===== src/rtl/br_status_pkg.sv =====
// Shared branch status buffer definitions: entry layout, word address width
// and the resolve FSM state encoding.
`ifndef PredMaxDepth
`define PredMaxDepth 16
`endif

package br_status_pkg;

    localparam int WORD_AW = 30;

    typedef struct packed {
        logic [WORD_AW-1:0] pc;
        logic [WORD_AW-1:0] pred_target;
        logic               pred_taken;
        logic [2:0]         rsv;
    } br_status_t;

    typedef enum logic [0:0] {
        RS_IDLE    = 1'b0,
        RS_RECOVER = 1'b1
    } rs_state_e;

endpackage


===== src/rtl/br_resolve_unit_if.sv =====
// Resolve-unit bus: execute-side branch input, status buffer read/writeback,
// front-end redirect, predictor update and recovery stall.
interface br_resolve_unit_if
    import br_status_pkg::*;
#(
    parameter int DATA = 64,
    parameter int ADDR = 4
);
    logic               exe_br_valid_;
    logic [ADDR-1:0]    exe_br_tag;
    logic               exe_taken;
    logic [WORD_AW-1:0] exe_target;
    logic [ADDR-1:0]    exe_st_idx;
    logic [DATA-1:0]    exe_status;
    logic [ADDR-1:0]    wb_st_idx;
    logic               wb_flush_;
    logic               redirect_;
    logic [31:0]        redirect_pc;
    logic               upd_valid_;
    logic [31:0]        upd_pc;
    logic               upd_taken;
    logic               recover_busy;

    modport master (
        output exe_br_valid_, exe_br_tag, exe_taken, exe_target, exe_status,
        input  exe_st_idx, wb_st_idx, wb_flush_, redirect_, redirect_pc,
               upd_valid_, upd_pc, upd_taken, recover_busy
    );

    modport slave (
        input  exe_br_valid_, exe_br_tag, exe_taken, exe_target, exe_status,
        output exe_st_idx, wb_st_idx, wb_flush_, redirect_, redirect_pc,
               upd_valid_, upd_pc, upd_taken, recover_busy
    );
endinterface


===== src/rtl/br_miss_detect.sv =====
// Combinational mispredict compare and corrected fetch PC for one resolved
// branch against its recorded prediction.
module br_miss_detect
    import br_status_pkg::*;
(
    input  br_status_t         status_i,
    input  logic               exe_taken_i,
    input  logic [WORD_AW-1:0] exe_target_i,
    output logic               miss_o,
    output logic [31:0]        correct_pc_o
);
    logic [WORD_AW-1:0] fall_thru;
    logic               unused_rsv;

    // Word-address increment wraps naturally at the top of the 2^30 space.
    assign fall_thru = status_i.pc + WORD_AW'(1);

    assign miss_o = (exe_taken_i != status_i.pred_taken) ||
                    (exe_taken_i && (exe_target_i != status_i.pred_target));

    assign correct_pc_o = {(exe_taken_i ? exe_target_i : fall_thru), 2'b00};

    assign unused_rsv = ^status_i.rsv;

endmodule


===== src/rtl/br_resolve_unit.sv =====
// Branch resolve unit: consumes resolved branches, flags mispredicts and
// sequences recovery. Optional statistics counters under BR_RESOLVE_STAT_EN.
module br_resolve_unit
    import br_status_pkg::*;
#(
    parameter int DATA        = 64,
    parameter int DEPTH       = `PredMaxDepth,
    parameter int ADDR        = $clog2(DEPTH),
    parameter int RECOVER_CYC = 2
) (
    input  logic               clk,
    input  logic               reset_,
`ifdef BR_RESOLVE_STAT_EN
    output logic [31:0]        stat_br_cnt,
    output logic [31:0]        stat_miss_cnt,
`endif
    br_resolve_unit_if.slave   bus
);
    br_status_t      status;
    logic            miss;
    logic [31:0]     correct_pc;
    logic            accept;

    rs_state_e       state_q;
    logic [3:0]      cnt_q;
    logic            busy_q;
    logic            flush_q;
    logic            redir_q;
    logic            upd_v_q;
    logic [ADDR-1:0] wb_idx_q;
    logic [31:0]     redir_pc_q;
    logic [31:0]     upd_pc_q;
    logic            upd_taken_q;

    assign bus.exe_st_idx = bus.exe_br_tag;
    assign status         = bus.exe_status;

    // Anything arriving while recovering is younger than the flushed branch.
    assign accept = (state_q == RS_IDLE) && !bus.exe_br_valid_;

    br_miss_detect u_miss_detect (
        .status_i     (status),
        .exe_taken_i  (bus.exe_taken),
        .exe_target_i (bus.exe_target),
        .miss_o       (miss),
        .correct_pc_o (correct_pc)
    );

    always_ff @(posedge clk or negedge reset_) begin
        if (!reset_) begin
            state_q     <= RS_IDLE;
            cnt_q       <= '0;
            busy_q      <= 1'b0;
            flush_q     <= 1'b1;
            redir_q     <= 1'b1;
            upd_v_q     <= 1'b1;
            wb_idx_q    <= '0;
            redir_pc_q  <= '0;
            upd_pc_q    <= '0;
            upd_taken_q <= 1'b0;
        end else begin
            flush_q <= 1'b1;
            redir_q <= 1'b1;
            upd_v_q <= 1'b1;
            case (state_q)
                RS_IDLE: begin
                    if (accept) begin
                        upd_v_q     <= 1'b0;
                        upd_pc_q    <= {status.pc, 2'b00};
                        upd_taken_q <= bus.exe_taken;
                        wb_idx_q    <= bus.exe_br_tag;
                        if (miss) begin
                            flush_q    <= 1'b0;
                            redir_q    <= 1'b0;
                            redir_pc_q <= correct_pc;
                            state_q    <= RS_RECOVER;
                            cnt_q      <= 4'(RECOVER_CYC - 1);
                            busy_q     <= 1'b1;
                        end
                    end
                end
                RS_RECOVER: begin
                    if (cnt_q == 4'd0) begin
                        state_q <= RS_IDLE;
                        busy_q  <= 1'b0;
                    end else begin
                        cnt_q <= cnt_q - 4'd1;
                    end
                end
                default: state_q <= RS_IDLE;
            endcase
        end
    end

    assign bus.wb_st_idx    = wb_idx_q;
    assign bus.wb_flush_    = flush_q;
    assign bus.redirect_    = redir_q;
    assign bus.redirect_pc  = redir_pc_q;
    assign bus.upd_valid_   = upd_v_q;
    assign bus.upd_pc       = upd_pc_q;
    assign bus.upd_taken    = upd_taken_q;
    assign bus.recover_busy = busy_q;

`ifdef BR_RESOLVE_STAT_EN
    logic [31:0] br_cnt_q;
    logic [31:0] miss_cnt_q;

    always_ff @(posedge clk or negedge reset_) begin
        if (!reset_) begin
            br_cnt_q   <= '0;
            miss_cnt_q <= '0;
        end else begin
            if (accept && (br_cnt_q != '1))
                br_cnt_q <= br_cnt_q + 32'd1;
            if (accept && miss && (miss_cnt_q != '1))
                miss_cnt_q <= miss_cnt_q + 32'd1;
        end
    end

    assign stat_br_cnt   = br_cnt_q;
    assign stat_miss_cnt = miss_cnt_q;
`endif

endmodule


===== src/flat_wrapper.sv =====
// flat-port wrapper written by rule: the top's interface ports become plain ports
module br_resolve_unit_flat import br_status_pkg::*;
#(
    parameter int DATA        = 64,
    parameter int DEPTH       = `PredMaxDepth,
    parameter int ADDR        = $clog2(DEPTH),
    parameter int RECOVER_CYC = 2
)
  (clk, reset_, bus_exe_br_valid_, bus_exe_br_tag, bus_exe_taken, bus_exe_target, bus_exe_status, bus_exe_st_idx, bus_wb_st_idx, bus_wb_flush_, bus_redirect_, bus_redirect_pc, bus_upd_valid_, bus_upd_pc, bus_upd_taken, bus_recover_busy);
  br_resolve_unit_if #(.DATA(DATA), .ADDR(ADDR)) bus_i ();
  input  logic clk;
  input  logic reset_;
  input wire logic [$bits(bus_i.exe_br_valid_)-1:0] bus_exe_br_valid_;
  input wire logic [$bits(bus_i.exe_br_tag)-1:0] bus_exe_br_tag;
  input wire logic [$bits(bus_i.exe_taken)-1:0] bus_exe_taken;
  input wire logic [$bits(bus_i.exe_target)-1:0] bus_exe_target;
  input wire logic [$bits(bus_i.exe_status)-1:0] bus_exe_status;
  output wire logic [$bits(bus_i.exe_st_idx)-1:0] bus_exe_st_idx;
  output wire logic [$bits(bus_i.wb_st_idx)-1:0] bus_wb_st_idx;
  output wire logic [$bits(bus_i.wb_flush_)-1:0] bus_wb_flush_;
  output wire logic [$bits(bus_i.redirect_)-1:0] bus_redirect_;
  output wire logic [$bits(bus_i.redirect_pc)-1:0] bus_redirect_pc;
  output wire logic [$bits(bus_i.upd_valid_)-1:0] bus_upd_valid_;
  output wire logic [$bits(bus_i.upd_pc)-1:0] bus_upd_pc;
  output wire logic [$bits(bus_i.upd_taken)-1:0] bus_upd_taken;
  output wire logic [$bits(bus_i.recover_busy)-1:0] bus_recover_busy;
  assign bus_i.exe_br_valid_ = bus_exe_br_valid_;
  assign bus_i.exe_br_tag = bus_exe_br_tag;
  assign bus_i.exe_taken = bus_exe_taken;
  assign bus_i.exe_target = bus_exe_target;
  assign bus_i.exe_status = bus_exe_status;
  assign bus_exe_st_idx = bus_i.exe_st_idx;
  assign bus_wb_st_idx = bus_i.wb_st_idx;
  assign bus_wb_flush_ = bus_i.wb_flush_;
  assign bus_redirect_ = bus_i.redirect_;
  assign bus_redirect_pc = bus_i.redirect_pc;
  assign bus_upd_valid_ = bus_i.upd_valid_;
  assign bus_upd_pc = bus_i.upd_pc;
  assign bus_upd_taken = bus_i.upd_taken;
  assign bus_recover_busy = bus_i.recover_busy;
  br_resolve_unit #(.DATA(DATA), .DEPTH(DEPTH), .ADDR(ADDR), .RECOVER_CYC(RECOVER_CYC)) u_core (.clk(clk), .reset_(reset_), .bus(bus_i));
endmodule

===== config.mk =====
export PLATFORM = asap7
export DESIGN_NAME = br_resolve_unit_flat
export DESIGN_NICKNAME = d
export VERILOG_FILES = /design/src/rtl/br_status_pkg.sv /design/src/rtl/br_resolve_unit_if.sv /design/src/rtl/br_miss_detect.sv /design/src/rtl/br_resolve_unit.sv /design/src/flat_wrapper.sv
export SDC_FILE = /design/constraint.sdc
export NUM_CORES = 1
export LEC_CHECK = 0
export BUFFER_PORTS_ARGS = -buffer_cell BUFx2_ASAP7_75t_R
export CORE_ASPECT_RATIO = 1.75
export CORE_UTILIZATION = 52
export CORNER = WC
export DETAILED_ROUTE_END_ITERATION = 6
export PLACE_DENSITY = 0.94
export SYNTH_ARGS = -nofsm -noshare
export SYNTH_HDL_FRONTEND = slang
export SYNTH_SLANG_ARGS = --single-unit

===== constraint.sdc =====
# times in ps, capacitances in fF
create_clock -name clk -period 600 [get_ports clk]
set_input_delay 60 -clock clk [delete_from_list [all_inputs] [get_ports clk]]
set_output_delay 60 -clock clk [all_outputs]
set_load 1 [all_outputs]

==> results of run 1 <==
==> where the power goes <==
group | internal (mW) | total, mW | leakage [nW] | switching [mW]
Clock | 0.0345 | 0.0727 | 26.4 | 0.0382
Combinational | 0.126 | 0.250 | 562 | 0.123
Sequential | 0.191 | 0.214 | 176 | 0.0230
==> layout by cell type (no fill, tap or decap), drive strengths merged <==
cell type and n:
AO22 3, AO222 1, AND4 12, XOR2 22, OA21 38, AOI22 2, AOI21 1, OAI21 3
OAI22 4, XNOR2 17, INV 100, AND5 9, AO21 56, AND3 46, AOI211 9, DFFASRHQN 73
AND2 14, OR4 7, TIELO 4, OA211 1, AO221 4, NOR2 12, NAND2 33, OR3 3
AO32 1, BUF 196, OR2 3, TIEHI 73
==> worst min path at each step <==
stage	from	endpoint	slack [ps]
global placement	u_core.bus.recover_busy	u_core.bus.recover_busy	85
detailed placement	u_core.bus.recover_busy	u_core.bus.recover_busy	86
global route	bus_exe_br_tag[2]	u_core.bus.wb_st_idx[2]	14
finish	reset_	u_core.bus.redirect_pc[20]	18
CTS	bus_exe_br_tag[3]	u_core.bus.wb_st_idx[3]	17
floorplan	reset_	u_core.bus.upd_valid_	17
==> layout make-up <==
| cell class | instances | area [um^2] | share of cell area |
|---|---|---|---|
| well taps | 110 | 3.21 | 0.0373 |
| tie cells | 77 | 3.37 | 0.0392 |
| clock buffers | 13 | 1.44 | 0.0168 |
| inverters | 98 | 4.29 | 0.0498 |
| flip-flops and latches | 73 | 27.7 | 0.322 |
| repair buffers | 183 | 13.4 | 0.156 |
| multi-input cells | 301 | 32.5 | 0.377 |
| clock inverters | 2 | 0.146 | 0.00169 |
==> worst reg2reg max path, stage delays in order (launching register included) <==
cell and delay, ps:
DFFASRHQNx1_ASAP7_75t_R 91, BUFx2_ASAP7_75t_R 109, INVx1_ASAP7_75t_R 48, AND2x2_ASAP7_75t_R 50, INVx1_ASAP7_75t_R 15, AND3x1_ASAP7_75t_R 38
==> per-layer routing <==
metal  share of wire  track usage  up-vias  wire length, um
M3              0.53        0.270      471              944
M7                 0            0        -                0
M2              0.28        0.226     2915              497
M5             0.074       0.0535        2              131
M6                 0            0        0                0
M4              0.11       0.0299      116              193
M1                 -            -     2051                -
==> per-stage QoR <==
stage,instances,setup slack (ps)
4_1_cts,857,155
5_1_grt,857,146
3_5_place_dp,841,60.1
2_1_floorplan,583,142
3_3_place_gp,841,64.6
6_report,857,152
==> kinds of logic (layout without fill, tap and decap cells) <==
kind of cell           Yosys count  after routing  synth area share
AND/OR/NAND/NOR                139            139             0.195
buffers and inverters          132            296             0.103
AO/OA/AOI/OAI                  123            123             0.195
flip-flops                      73             73             0.412
XOR/XNOR                        39             39            0.0938
other                            2             77           0.00130
==> registers in the layout, indices dropped and copies added, names as in the netlist <==
name	count
u_core.bus.upd_pc	30
u_core.bus.recover_busy	1
u_core.bus.wb_flush_	1
u_core.state_q	1
u_core.cnt_q	4
u_core.bus.upd_taken	1
u_core.bus.wb_st_idx	4
u_core.bus.redirect_pc	30
u_core.bus.upd_valid_	1
==> reports/results.txt, run 1 <==
The first routing iteration left 174 violations. The number of pins with negative max-slew slack in the final report was 0. The H-tree was split into 3 levels. The average instance in the mapped netlist occupies 0.132 um^2.

The run finished with clean final reports. For the core box area, the log shows 127 um^2. The run gives 0.120 as the combined global-route utilization of all metal layers. The run gives 0.536 mW as the total power consumption of the routed design. Clock-pin slew was measured on the worst setup and hold paths at 35 ps. The tools report the final wirelength as 1770 um.

Setup violations remaining at the end of the flow were counted as 0. Number of antenna diodes: 0. The most numerous cell in the Yosys netlist is INVx1_ASAP7_75t_R. Clock period minus worst slack: 448 ps.

Kind of critical path: in2reg. The most common flop cell mapped by yosys is DFFASRHQNx1_ASAP7_75t_R. For the effective utilization at floorplan, the log shows 0.530. The detailed-route wire length per cell came out at 2.06 um. The clock passes through at most 2 buffers. Routability-driven placement finished with a final weighted congestion of 0.571. The origin of the critical flop-to-flop path was u_core.state_q. The ratio of cells with drive above 1 in the final layout works out to 0.396. The final clock period utilization by the worst path came out at 0.747. Synthesis handed over a netlist of 508 instances. For this run, the detailed router's first-pass iteration total came to 4.

Entering global routing, the biggest net connects 44 pins. For this design, the slowest cell found on the critical path is AND5x2_ASAP7_75t_R. The worst path buffer plus inverter count is 1. In this run the cell area measured after placement is 84.4 um^2. Counting the fill cells in the layout gives 671.

The post-cts gate resize count was 0; the depth of the most critical reg-to-reg path was 5. In the routed design, unresolved DRC markers number 0. Compared with the post-synthesis result, the final layout area differs by 28.1%. In the post-synthesis netlist, the biggest area contributors are DFFASRHQNx1_ASAP7_75t_R (41%), AO21x1_ASAP7_75t_R (7.3%), INVx1_ASAP7_75t_R (6.4%). Summing every instance area after synthesis gives 67.1 um^2. Along the worst path, the maximum fanout reaches 10. The signal arrival time at the worst endpoint was 509 ps.

The die is 17.0 um tall. The worst setup path is launched from an input port. The wire-length estimate of the detail-placed layout is 1440 um. The buffers inserted during post-CTS setup optimization is 0. The tools report the maximum clock frequency as 2.23 GHz. The tools report the share of the core filled with cells in the final layout as 0.679. In this run the worst setup path terminates at u_core.bus.redirect_pc[31].

The logs give 179 for the top-level port count and 9 for the number of buffers inserted during clock tree synthesis. IR analysis of the VDD net gives a maximum drop of 1.74 mV. Number of warnings printed during yosys synthesis: 1. The type of the tightest min-delay check was in2async. The width of the die was 10.6 um; the share of flip-flops with an asynchronous set or reset was 1.00. The tools report the hold buffer count at CTS as 1.

TritonCTS built the clock tree. Counting instances in the post-synthesis netlist gives the leading cell types as INVx1_ASAP7_75t_R (98), DFFASRHQNx1_ASAP7_75t_R (73), AO21x1_ASAP7_75t_R (56). The run gives 5496 as the via count of the first global-routing pass. The count of different cell masters after synthesis came out at 34. The proportion of netlist area held by the largest area contributor was 0.412. The number of register bits inferred by synthesis was 73; the global-route congestion overflow total was 0.

STA classifies the critical path endpoint as a register. In this run the remaining antenna-violating nets after routing total 0. The relative slew slack was 0.217.

The synthesized design spends more area on one cell type than any other, namely DFFASRHQNx1_ASAP7_75t_R. The final non-filler cell area is 86.0 um^2. In the final timing run, aggregate negative setup slack is 0 ps. Register area share after synthesis: 0.412. The transition time of the tightest slew-check pin came out at 251 ps. The first global-routing pass estimated 2710 um of wire. The logs give 17.8 ps for the tightest hold margin and 661 ps for the worst endpoint required time. Using the TritonRoute via totals, the vias-per-cell ratio works out to 6.48.

For this design the ratio of total power to cell area is 6240 nW/um^2. For this block, the via count after detailed routing is 5555. Cell type group with the largest total delay on the critical path: simple AND/OR/NAND/NOR gates.

The number of nets in the finished design was 845; the worst-case register-to-register setup slack was 220 ps. Max-cap violations in this run came to 0. The critical path goes through BUFx2 > AND4x2 > AND5x2 > AND5x1 > AND5x1 > XOR2x1 > OA21x2 > OA21x2. The standby leakage power was 765 nW. Tracing the worst setup path back leads to its startpoint at bus_exe_status[34]. The total count of hold-check failures in the final report is 0, and the number of port buffers is 171. In this run the critical register-to-register path is captured at u_core.cnt_q[3].

The tools report the final clock skew as 6.71 ps. Setup repair after global routing left no endpoint under its margin. The die covers 180 um^2.

The critical path crosses 8 cells after its start point. CTS sink count: 73. The tree is rooted in a BUFx4_ASAP7_75t_R. The count of standard-cell rows came out at 55. The source-to-sink clock delay at the later pin of the worst-skew pair is 92 ps, and the highest cell delay on the worst timing path is 88 ps.
Power figures use the tool's default switching activity.
==> run 2, diff against run 1 <==
--- a/config.mk
+++ b/config.mk
@@ -5,12 +5,13 @@
 export SDC_FILE = /design/constraint.sdc
 export NUM_CORES = 1
 export LEC_CHECK = 0
+export ABC_AREA = 1
 export BUFFER_PORTS_ARGS = -buffer_cell BUFx2_ASAP7_75t_R
 export CORE_ASPECT_RATIO = 1.75
-export CORE_UTILIZATION = 52
+export CORE_UTILIZATION = 54
 export CORNER = WC
 export DETAILED_ROUTE_END_ITERATION = 6
-export PLACE_DENSITY = 0.94
+export PLACE_DENSITY = 0.95
 export SYNTH_ARGS = -nofsm -noshare
 export SYNTH_HDL_FRONTEND = slang
 export SYNTH_SLANG_ARGS = --single-unit
==> constraint.sdc (replaced) <==
# times in ps, capacitances in fF
create_clock -name clk -period 430 [get_ports clk]
set_input_delay 43 -clock clk [delete_from_list [all_inputs] [get_ports clk]]
set_output_delay 43 -clock clk [all_outputs]
set_load 1 [all_outputs]
==> reports/results.txt, run 2 <==
The flow ran to the end, and the final reports show no timing, DRC or antenna violations. The final routed DRC violation total was 0 (unchanged). The most congested layer reported by global routing is M3. The width of the die is 11.3 um (+6.8%), and the final clock period utilization by the worst path is 0.933.

The run gives 1560 um (+8.5%) as the placed wire-length estimate. In the layout the commonest cells are BUFx2_ASAP7_75t_R (214), INVx1_ASAP7_75t_R (119), NAND2x1_ASAP7_75t_R (108), NOR2x1_ASAP7_75t_R (88). The type of the tightest min-delay check is in2async. The run gives 150 um^2 (+18%) as the core box area. The tools report the combined global-route utilization of all metal layers as 0.115 (-0.00440). The standby leakage power was 924 nW (+21%). For the number of nets in the finished design, the log shows 1051 (+24%). The share of flip-flops with an asynchronous set or reset was 1.00 (unchanged); the power per standard cell area was 7910 nW/um^2 (+27%).

STA classifies the critical path endpoint as a register. The final clock skew was 8.06 ps (+1.35 ps); the final non-filler cell area was 104 um^2 (+21%). The height of the chip was 18.3 um (+7.4%).

The total power consumption of the routed design was 0.823 mW (+53%). The detailed-route wire length per cell came out at 1.79 um (-13%). The run gives 0 (unchanged) as the number of nets with antenna violations after detailed routing.

The tools report the overall die area as 207 um^2 (+15%). The number of register bits inferred by synthesis works out to 73 (unchanged). The maximum VDD drop was 2.55 mV (+47%); the global routing M4 resource utilization was 0.0347 (+0.00480). The worst setup path is launched from a register. Based on the critical path, the design can be clocked at up to 2.49 GHz.

The ratio of cells with drive above 1 in the final layout is 0.342 (-0.0545), and the relative slew slack is 0.313 (+0.0964). Number of warnings printed during yosys synthesis: 1 (unchanged). The synthesized area per cell came out at 0.122 um^2 (-7.4%). Final wirelength: 1920 um (+8.8%).

The number of antenna diodes is 0 (unchanged), and the cell area after synthesis is 81.8 um^2 (+22%). The buffers inserted during post-CTS setup optimization is 0 (unchanged), and the clock period minus worst slack is 401 ps. DFFASRHQNx1_ASAP7_75t_R takes more of the synthesized area than any other cell. Among all cell types in the netlist, the one instantiated most often is INVx1_ASAP7_75t_R. The logs give 491 ps (-169 ps) for the worst endpoint required time and 30 (-12%) for the count of different cell masters after synthesis. The clock slew at the register clock pins of the worst setup and hold paths is 40 ps (+5 ps), and the number of buffers inserted during clock tree synthesis is 9 (unchanged). The number of standard cells in the layout, taps in and fillers out was 1074 (+25%). The pin count of the biggest net entering global routing is 55 (+25%). Traced cell by cell, the critical path runs through INVx2 > NOR2x2 > OA21x2 > OAI21x1 > BUFx5 > NAND2x1 > OAI21x1. For the via count of the first global-routing pass, the log shows 6403 (+17%). For the CTS sink count, the log shows 73 (unchanged).

The post-cts gate resize count was 0 (unchanged). Among all flip-flop cells after synthesis, the most frequent one is DFFASRHQNx1_ASAP7_75t_R. The number of max-capacitance violations reported is 0 (unchanged). The library cell used as clock root buffer is BUFx4_ASAP7_75t_R. The source-to-sink clock delay at the later pin of the worst-skew pair was 95 ps (+3 ps); the cell total after placement was 1018 (+21%). For the worst slack at placement, the log shows 16.5 ps (-43.6 ps).

Register area share after synthesis: 0.338 (-0.0740). Largest fanout on the critical path: 17 (+7). Cell type group with the largest total delay on the critical path: flip-flops. Clock tree buffer depth: 2 (unchanged). By area the synthesized netlist is led by DFFASRHQNx1_ASAP7_75t_R (34%), NAND2x1_ASAP7_75t_R (12%), NOR2x1_ASAP7_75t_R (9.4%). The setup slack of the critical path after layout is 28.7 ps (-123 ps), and the M2 track utilization from global routing is 0.218 (-0.00793). The number of H-tree levels is 3 (unchanged), and the number of pins with negative max-slew slack in the final report is 0 (unchanged). The highest cell delay on the worst timing path was 118 ps (+30 ps); the relative area change from synthesis to final layout was 27.2%. The transition time of the tightest slew-check pin works out to 220 ps (-30.8 ps).

The count of fill cells added during filler insertion is 745 (+11%). For the total count of hold-check failures in the final report, the log shows 0 (unchanged). The effective utilization at floorplan was 0.547 (+0.0172). The most common cell after layout, fill and taps aside is BUFx2_ASAP7_75t_R.

The run gives 0.258 (-0.0128) as the M3 usage in global routing. The per-cell via count in the routed design is 6.01 (-7.3%). Kind of critical path: reg2reg. The run gives 6454 (+16%) as the number of vias in the routed layout.

By count the netlist is led by INVx1_ASAP7_75t_R (120), NAND2x1_ASAP7_75t_R (108), NOR2x1_ASAP7_75t_R (88). The worst path buffer plus inverter count was 2 (+1); the total iterations of the first detailed-routing run was 4 (unchanged). The top-level port count came out at 179 (unchanged).

The hold buffer count at CTS came out at 40 (+39). The total negative slack for setup checks is 0 ps (unchanged), and the global-route wire length before repair is 3010 um (+11%). The tools report the number of instances in the synthesized netlist as 669 (+32%). For the signal arrival time at the worst endpoint, the log shows 463 ps (-46 ps).

The initial DRC count came out at 127 (-27%). Setup repair after global routing left no endpoint under its margin. TritonCTS built the clock tree. The cell seen most often among critical-path stages was OAI21x1_ASAP7_75t_R. The proportion of netlist area held by the largest area contributor came out at 0.338 (-0.0740). On the critical path, the stage with the largest delay is an instance of DFFASRHQNx1_ASAP7_75t_R. The run gives 0 (unchanged) as the global-route congestion overflow total. The tools report the placed standard-cell area as 99.6 um^2 (+18%). Weighted congestion at the end of routability-driven global placement: 0.576 (+0.81%). Number of port buffers: 171 (unchanged). The count of standard-cell rows came out at 60 (+9.1%).

The number of setup violations in the final report was 0 (unchanged).
[run 2: cell count changes in the layout (fill, tap and decap cells not counted), sizes merged, moves of 9 or more]
cell and delta:
AND2 +10, AND3 -38, AND4 -12, AND5 -9, AOI21 +14, AOI211 -9
BUF +38, INV +37, NAND2 +82, NAND3 +16, NOR2 +81, OA21 -33
OAI21 +41
[run 2: worst paths after layout]
path,start,to,slack (ps),cells after the start
max,u_core.state_q,u_core.bus.redirect_pc[5],29,7
min,reset_,u_core.bus.wb_flush_,0.3,4
max reg2reg,u_core.state_q,u_core.bus.redirect_pc[5],29,7
min reg2reg,u_core.bus.redirect_pc[8],u_core.bus.redirect_pc[8],82,1
max in group asynchronous,reset_,u_core.bus.upd_pc[13],276,5
min in group clk,bus_exe_target[4],u_core.bus.redirect_pc[6],3,4
[run 2: final cells by class]
cell class,instances,area [um^2],share of cell area
tie,77,3.37,0.0324
timing repair buffer,224,16.9,0.162
sequential,73,27.7,0.266
tap,120,3.50,0.0336
clock inverter,6,0.510,0.00490
clock buffer,10,1.09,0.0105
inverter,131,5.90,0.0567
multi-input combinational,433,45.2,0.434
[run 2: tightest hold or removal path, stage by stage]
cell and delay, ps:
BUFx2_ASAP7_75t_R 19, BUFx2_ASAP7_75t_R 22, BUFx2_ASAP7_75t_R 23, BUFx3_ASAP7_75t_R 34
[run 2: cells by family after synthesis]
group	count (synthesis)	share of synthesized area
AO/OA/AOI/OAI	134	0.176
XOR/XNOR	32	0.0634
buffers and inverters	161	0.109
flip-flops	73	0.338
other	2	0.00107
AND/OR/NAND/NOR	267	0.313
[run 2: metrics by stage]
stage | util | hold slack (ps)
final | 0.696 | 0.273
after global routing | 0.696 | 0.0532
after CTS | 0.696 | 1.02
after detailed placement | 0.665 | 81.2
after global placement | 0.665 | 80.4
after floorplan | - | 0.158
[run 2: per-layer routing]
layer	vias up	wire, um
M4	118	201
M6	2	0
M7	-	0
M1	2504	-
M5	4	119
M3	434	1040
M2	3392	558
[run 2: report_power, final]
| group | switching (mW) | internal [mW] | total, mW |
|---|---|---|---|
| combinational | 0.219 | 0.189 | 0.408 |
| sequential | 0.0462 | 0.267 | 0.313 |
| clock | 0.0609 | 0.0413 | 0.102 |
==> run 3, diff against run 2 <==
--- a/config.mk
+++ b/config.mk
@@ -11,7 +11,7 @@
 export CORE_UTILIZATION = 54
 export CORNER = WC
 export DETAILED_ROUTE_END_ITERATION = 6
-export PLACE_DENSITY = 0.95
+export PLACE_DENSITY_LB_ADDON = 0.2
 export SYNTH_ARGS = -nofsm -noshare
 export SYNTH_HDL_FRONTEND = slang
 export SYNTH_SLANG_ARGS = --single-unit
==> reports/results.txt, run 3 (same netlist as run 2, synthesis figures left out) <==
The via count of the first global-routing pass was 6560 (+2.5%); the number of nets in the finished design was 1049 (-0.19%). Origin of the critical flop-to-flop path: u_core.state_q. The run finished with clean final reports. The depth of the most critical reg-to-reg path was 7 (unchanged).

STA classifies the critical path endpoint as a register. The width of the die works out to 11.3 um (unchanged). The type of the tightest min-delay check is in2async. The run gives 0.576 (unchanged) as the weighted congestion at the end of routability-driven global placement. The pin count of the biggest net entering global routing was 72 (+31%); the clock period minus worst slack was 393 ps (-8.66 ps). The logs give 1600 um (+2.1%) for the placed wire-length estimate and 38 (-5.0%) for the hold buffer count at CTS.

The number of H-tree levels is 3 (unchanged), and the signal arrival time at the worst endpoint is 453 ps (-9 ps). The tools report the CTS sink count as 73 (unchanged). The height of the chip came out at 18.3 um (unchanged). The power per standard cell area is 7950 nW/um^2 (+0.43%), and the standby leakage power is 925 nW (about the same). The worst path buffer plus inverter count came out at 2 (unchanged). The tools report the effective utilization at floorplan as 0.547 (unchanged). The combined global-route utilization of all metal layers is 0.116 (+0.000919), and the largest fanout on the critical path is 17 (unchanged). The most common cell after layout, fill and taps aside was BUFx2_ASAP7_75t_R. The tools report the final wirelength as 1910 um (-0.42%). The share of the core filled with cells in the final layout was 0.695 (about the same); the post-cts gate resize count was 0 (unchanged). By instance count, the cell type seen most on the critical path is OAI21x1_ASAP7_75t_R. The transition time of the tightest slew-check pin works out to 209 ps (-10.5 ps).

The maximum clock frequency is 2.55 GHz (+2.2%), and the total count of hold-check failures in the final report is 0 (unchanged). The tools report the total power consumption of the routed design as 0.826 mW (+0.38%). For the core box area, the log shows 150 um^2 (unchanged). The per-cell via count in the routed design came out at 5.95 (-0.96%). Overall die area: 207 um^2 (unchanged). The run gives 2.77 mV (+8.5%) as the maximum VDD drop. The source-to-sink clock delay at the later pin of the worst-skew pair was 94 ps (about the same); the placed standard-cell area was 99.4 um^2 (-0.15%). Number of max-capacitance violations reported: 0 (unchanged). The ratio of cells with drive above 1 in the final layout works out to 0.340 (-0.00138). The worst endpoint required time was 491 ps (about the same); the buffers inserted during post-CTS setup optimization was 0 (unchanged).

The kind of critical path was reg2reg. The cell type group with the largest total delay on the critical path was flip-flops. The number of setup violations in the final report was 0 (unchanged); the number of port buffers was 171 (unchanged).

The global-route congestion overflow total came out at 0 (unchanged). The critical register-to-register path endpoint was u_core.bus.redirect_pc[5]. The run gives 1072 (-0.19%) as the number of standard cells in the layout, taps in and fillers out. The logs give 2 (unchanged) for the clock tree buffer depth and 1017 (-0.098%) for the cell total after placement.

For the number of antenna diodes, the log shows 0 (unchanged). For the number of pins with negative max-slew slack in the final report, the log shows 0 (unchanged). The slowest stage of the critical path belongs to the cell DFFASRHQNx1_ASAP7_75t_R. The detailed-route wire length per cell is 1.79 um (-0.23%), and the clock slew at the register clock pins of the worst setup and hold paths is 41 ps (about the same). In the layout the commonest cells are BUFx2_ASAP7_75t_R (213), INVx1_ASAP7_75t_R (119), NAND2x1_ASAP7_75t_R (108), NOR2x1_ASAP7_75t_R (88).

The final clock period utilization by the worst path is 0.913 (-0.0201). The highest cell delay on the worst timing path was 117 ps (about the same). The worst setup path is launched from a register. The tools report the total negative slack for setup checks as 0 ps (unchanged). Setup repair after global routing left no endpoint under its margin.

The critical path goes through INVx2 > NOR2x2 > OA21x2 > OAI21x1 > BUFx5 > NAND2x1 > OAI21x1. The global-route wire length before repair came out at 3080 um (+2.1%). The number of vias in the routed layout came out at 6380 (-1.1%).

For the number of nets with antenna violations after detailed routing, the log shows 0 (unchanged). Relative area change from synthesis to final layout: 27.1% (about the same). The total iterations of the first detailed-routing run was 4 (unchanged). The initial DRC count came out at 131 (+3.1%). The final routed DRC violation total is 0 (unchanged).

For the top-level port count, the log shows 179 (unchanged). The root buffer cell chosen for the clock tree is BUFx4_ASAP7_75t_R. The tools report the number of buffers inserted during clock tree synthesis as 9 (unchanged).

The run gives 104 um^2 (about the same) as the final non-filler cell area. Relative slew slack: 0.346 (+0.0329). The final clock skew came out at 8.17 ps (+0.105 ps). TritonCTS built the clock tree. The tools report the count of standard-cell rows as 60 (unchanged).

The tools report the worst-case register-to-register setup slack as 37 ps (+9 ps).
==> run 3: cell type report <==
class | count | area (um^2)
Inverter | 131 | 5.90
Sequential cell | 73 | 27.7
Tie cell | 77 | 3.37
Timing Repair Buffer | 222 | 16.6
Clock inverter | 5 | 0.437
Multi-Input combinational cell | 433 | 45.2
Tap cell | 120 | 3.50
Clock buffer | 11 | 1.33
Fill cell | 819 | 45.6
==> run 3: worst register-to-register path: stages (launching register included) <==
cell,delay (ps)
DFFASRHQNx1_ASAP7_75t_R,117
INVx2_ASAP7_75t_R,43
NOR2x2_ASAP7_75t_R,28
OA21x2_ASAP7_75t_R,34
OAI21x1_ASAP7_75t_R,20
BUFx5_ASAP7_75t_R,64
NAND2x1_ASAP7_75t_R,37
OAI21x1_ASAP7_75t_R,16
==> run 3: how the worst max path moves through the flow <==
| stage | start | to | slack [ps] | cells after the start |
|---|---|---|---|---|
| after detailed placement | bus_exe_status[42] | u_core.bus.redirect_pc[25] | 20 | 10 |
| after floorplan | u_core.state_q | u_core.bus.redirect_pc[13] | 39 | 8 |
| after global routing | u_core.state_q | u_core.bus.redirect_pc[28] | 28 | 8 |
| after global placement | bus_exe_status[42] | u_core.bus.redirect_pc[25] | 30 | 10 |
| after CTS | u_core.state_q | u_core.bus.redirect_pc[28] | 41 | 8 |
| final | u_core.state_q | u_core.bus.redirect_pc[5] | 37 | 7 |
==> run 3: report_power, final <==
group	switching (mW)	internal, mW	total [mW]
registers	0.0451	0.267	0.312
logic	0.217	0.188	0.406
clock network	0.0589	0.0495	0.108
total	0.321	0.504	0.826
==> run 3: layer usage <==
layer / routed length, um / track usage / vias up
M7: 0 / 0 / -
M6: 0 / 0 / 0
M5: 128 / 0.0498 / 0
M4: 191 / 0.0299 / 116
M3: 1030 / 0.262 / 435
M2: 567 / 0.221 / 3328
M1: - / - / 2501
==> run 3: metrics by stage <==
step | hold WS [ps] | setup WS [ps]
2_1_floorplan | 0.158 | 38.7
3_5_place_dp | 62.1 | 20.3
3_3_place_gp | 61.3 | 29.7
5_1_grt | 0.297 | 28.4
4_1_cts | 2.08 | 40.6
6_report | 1.20 | 37.4
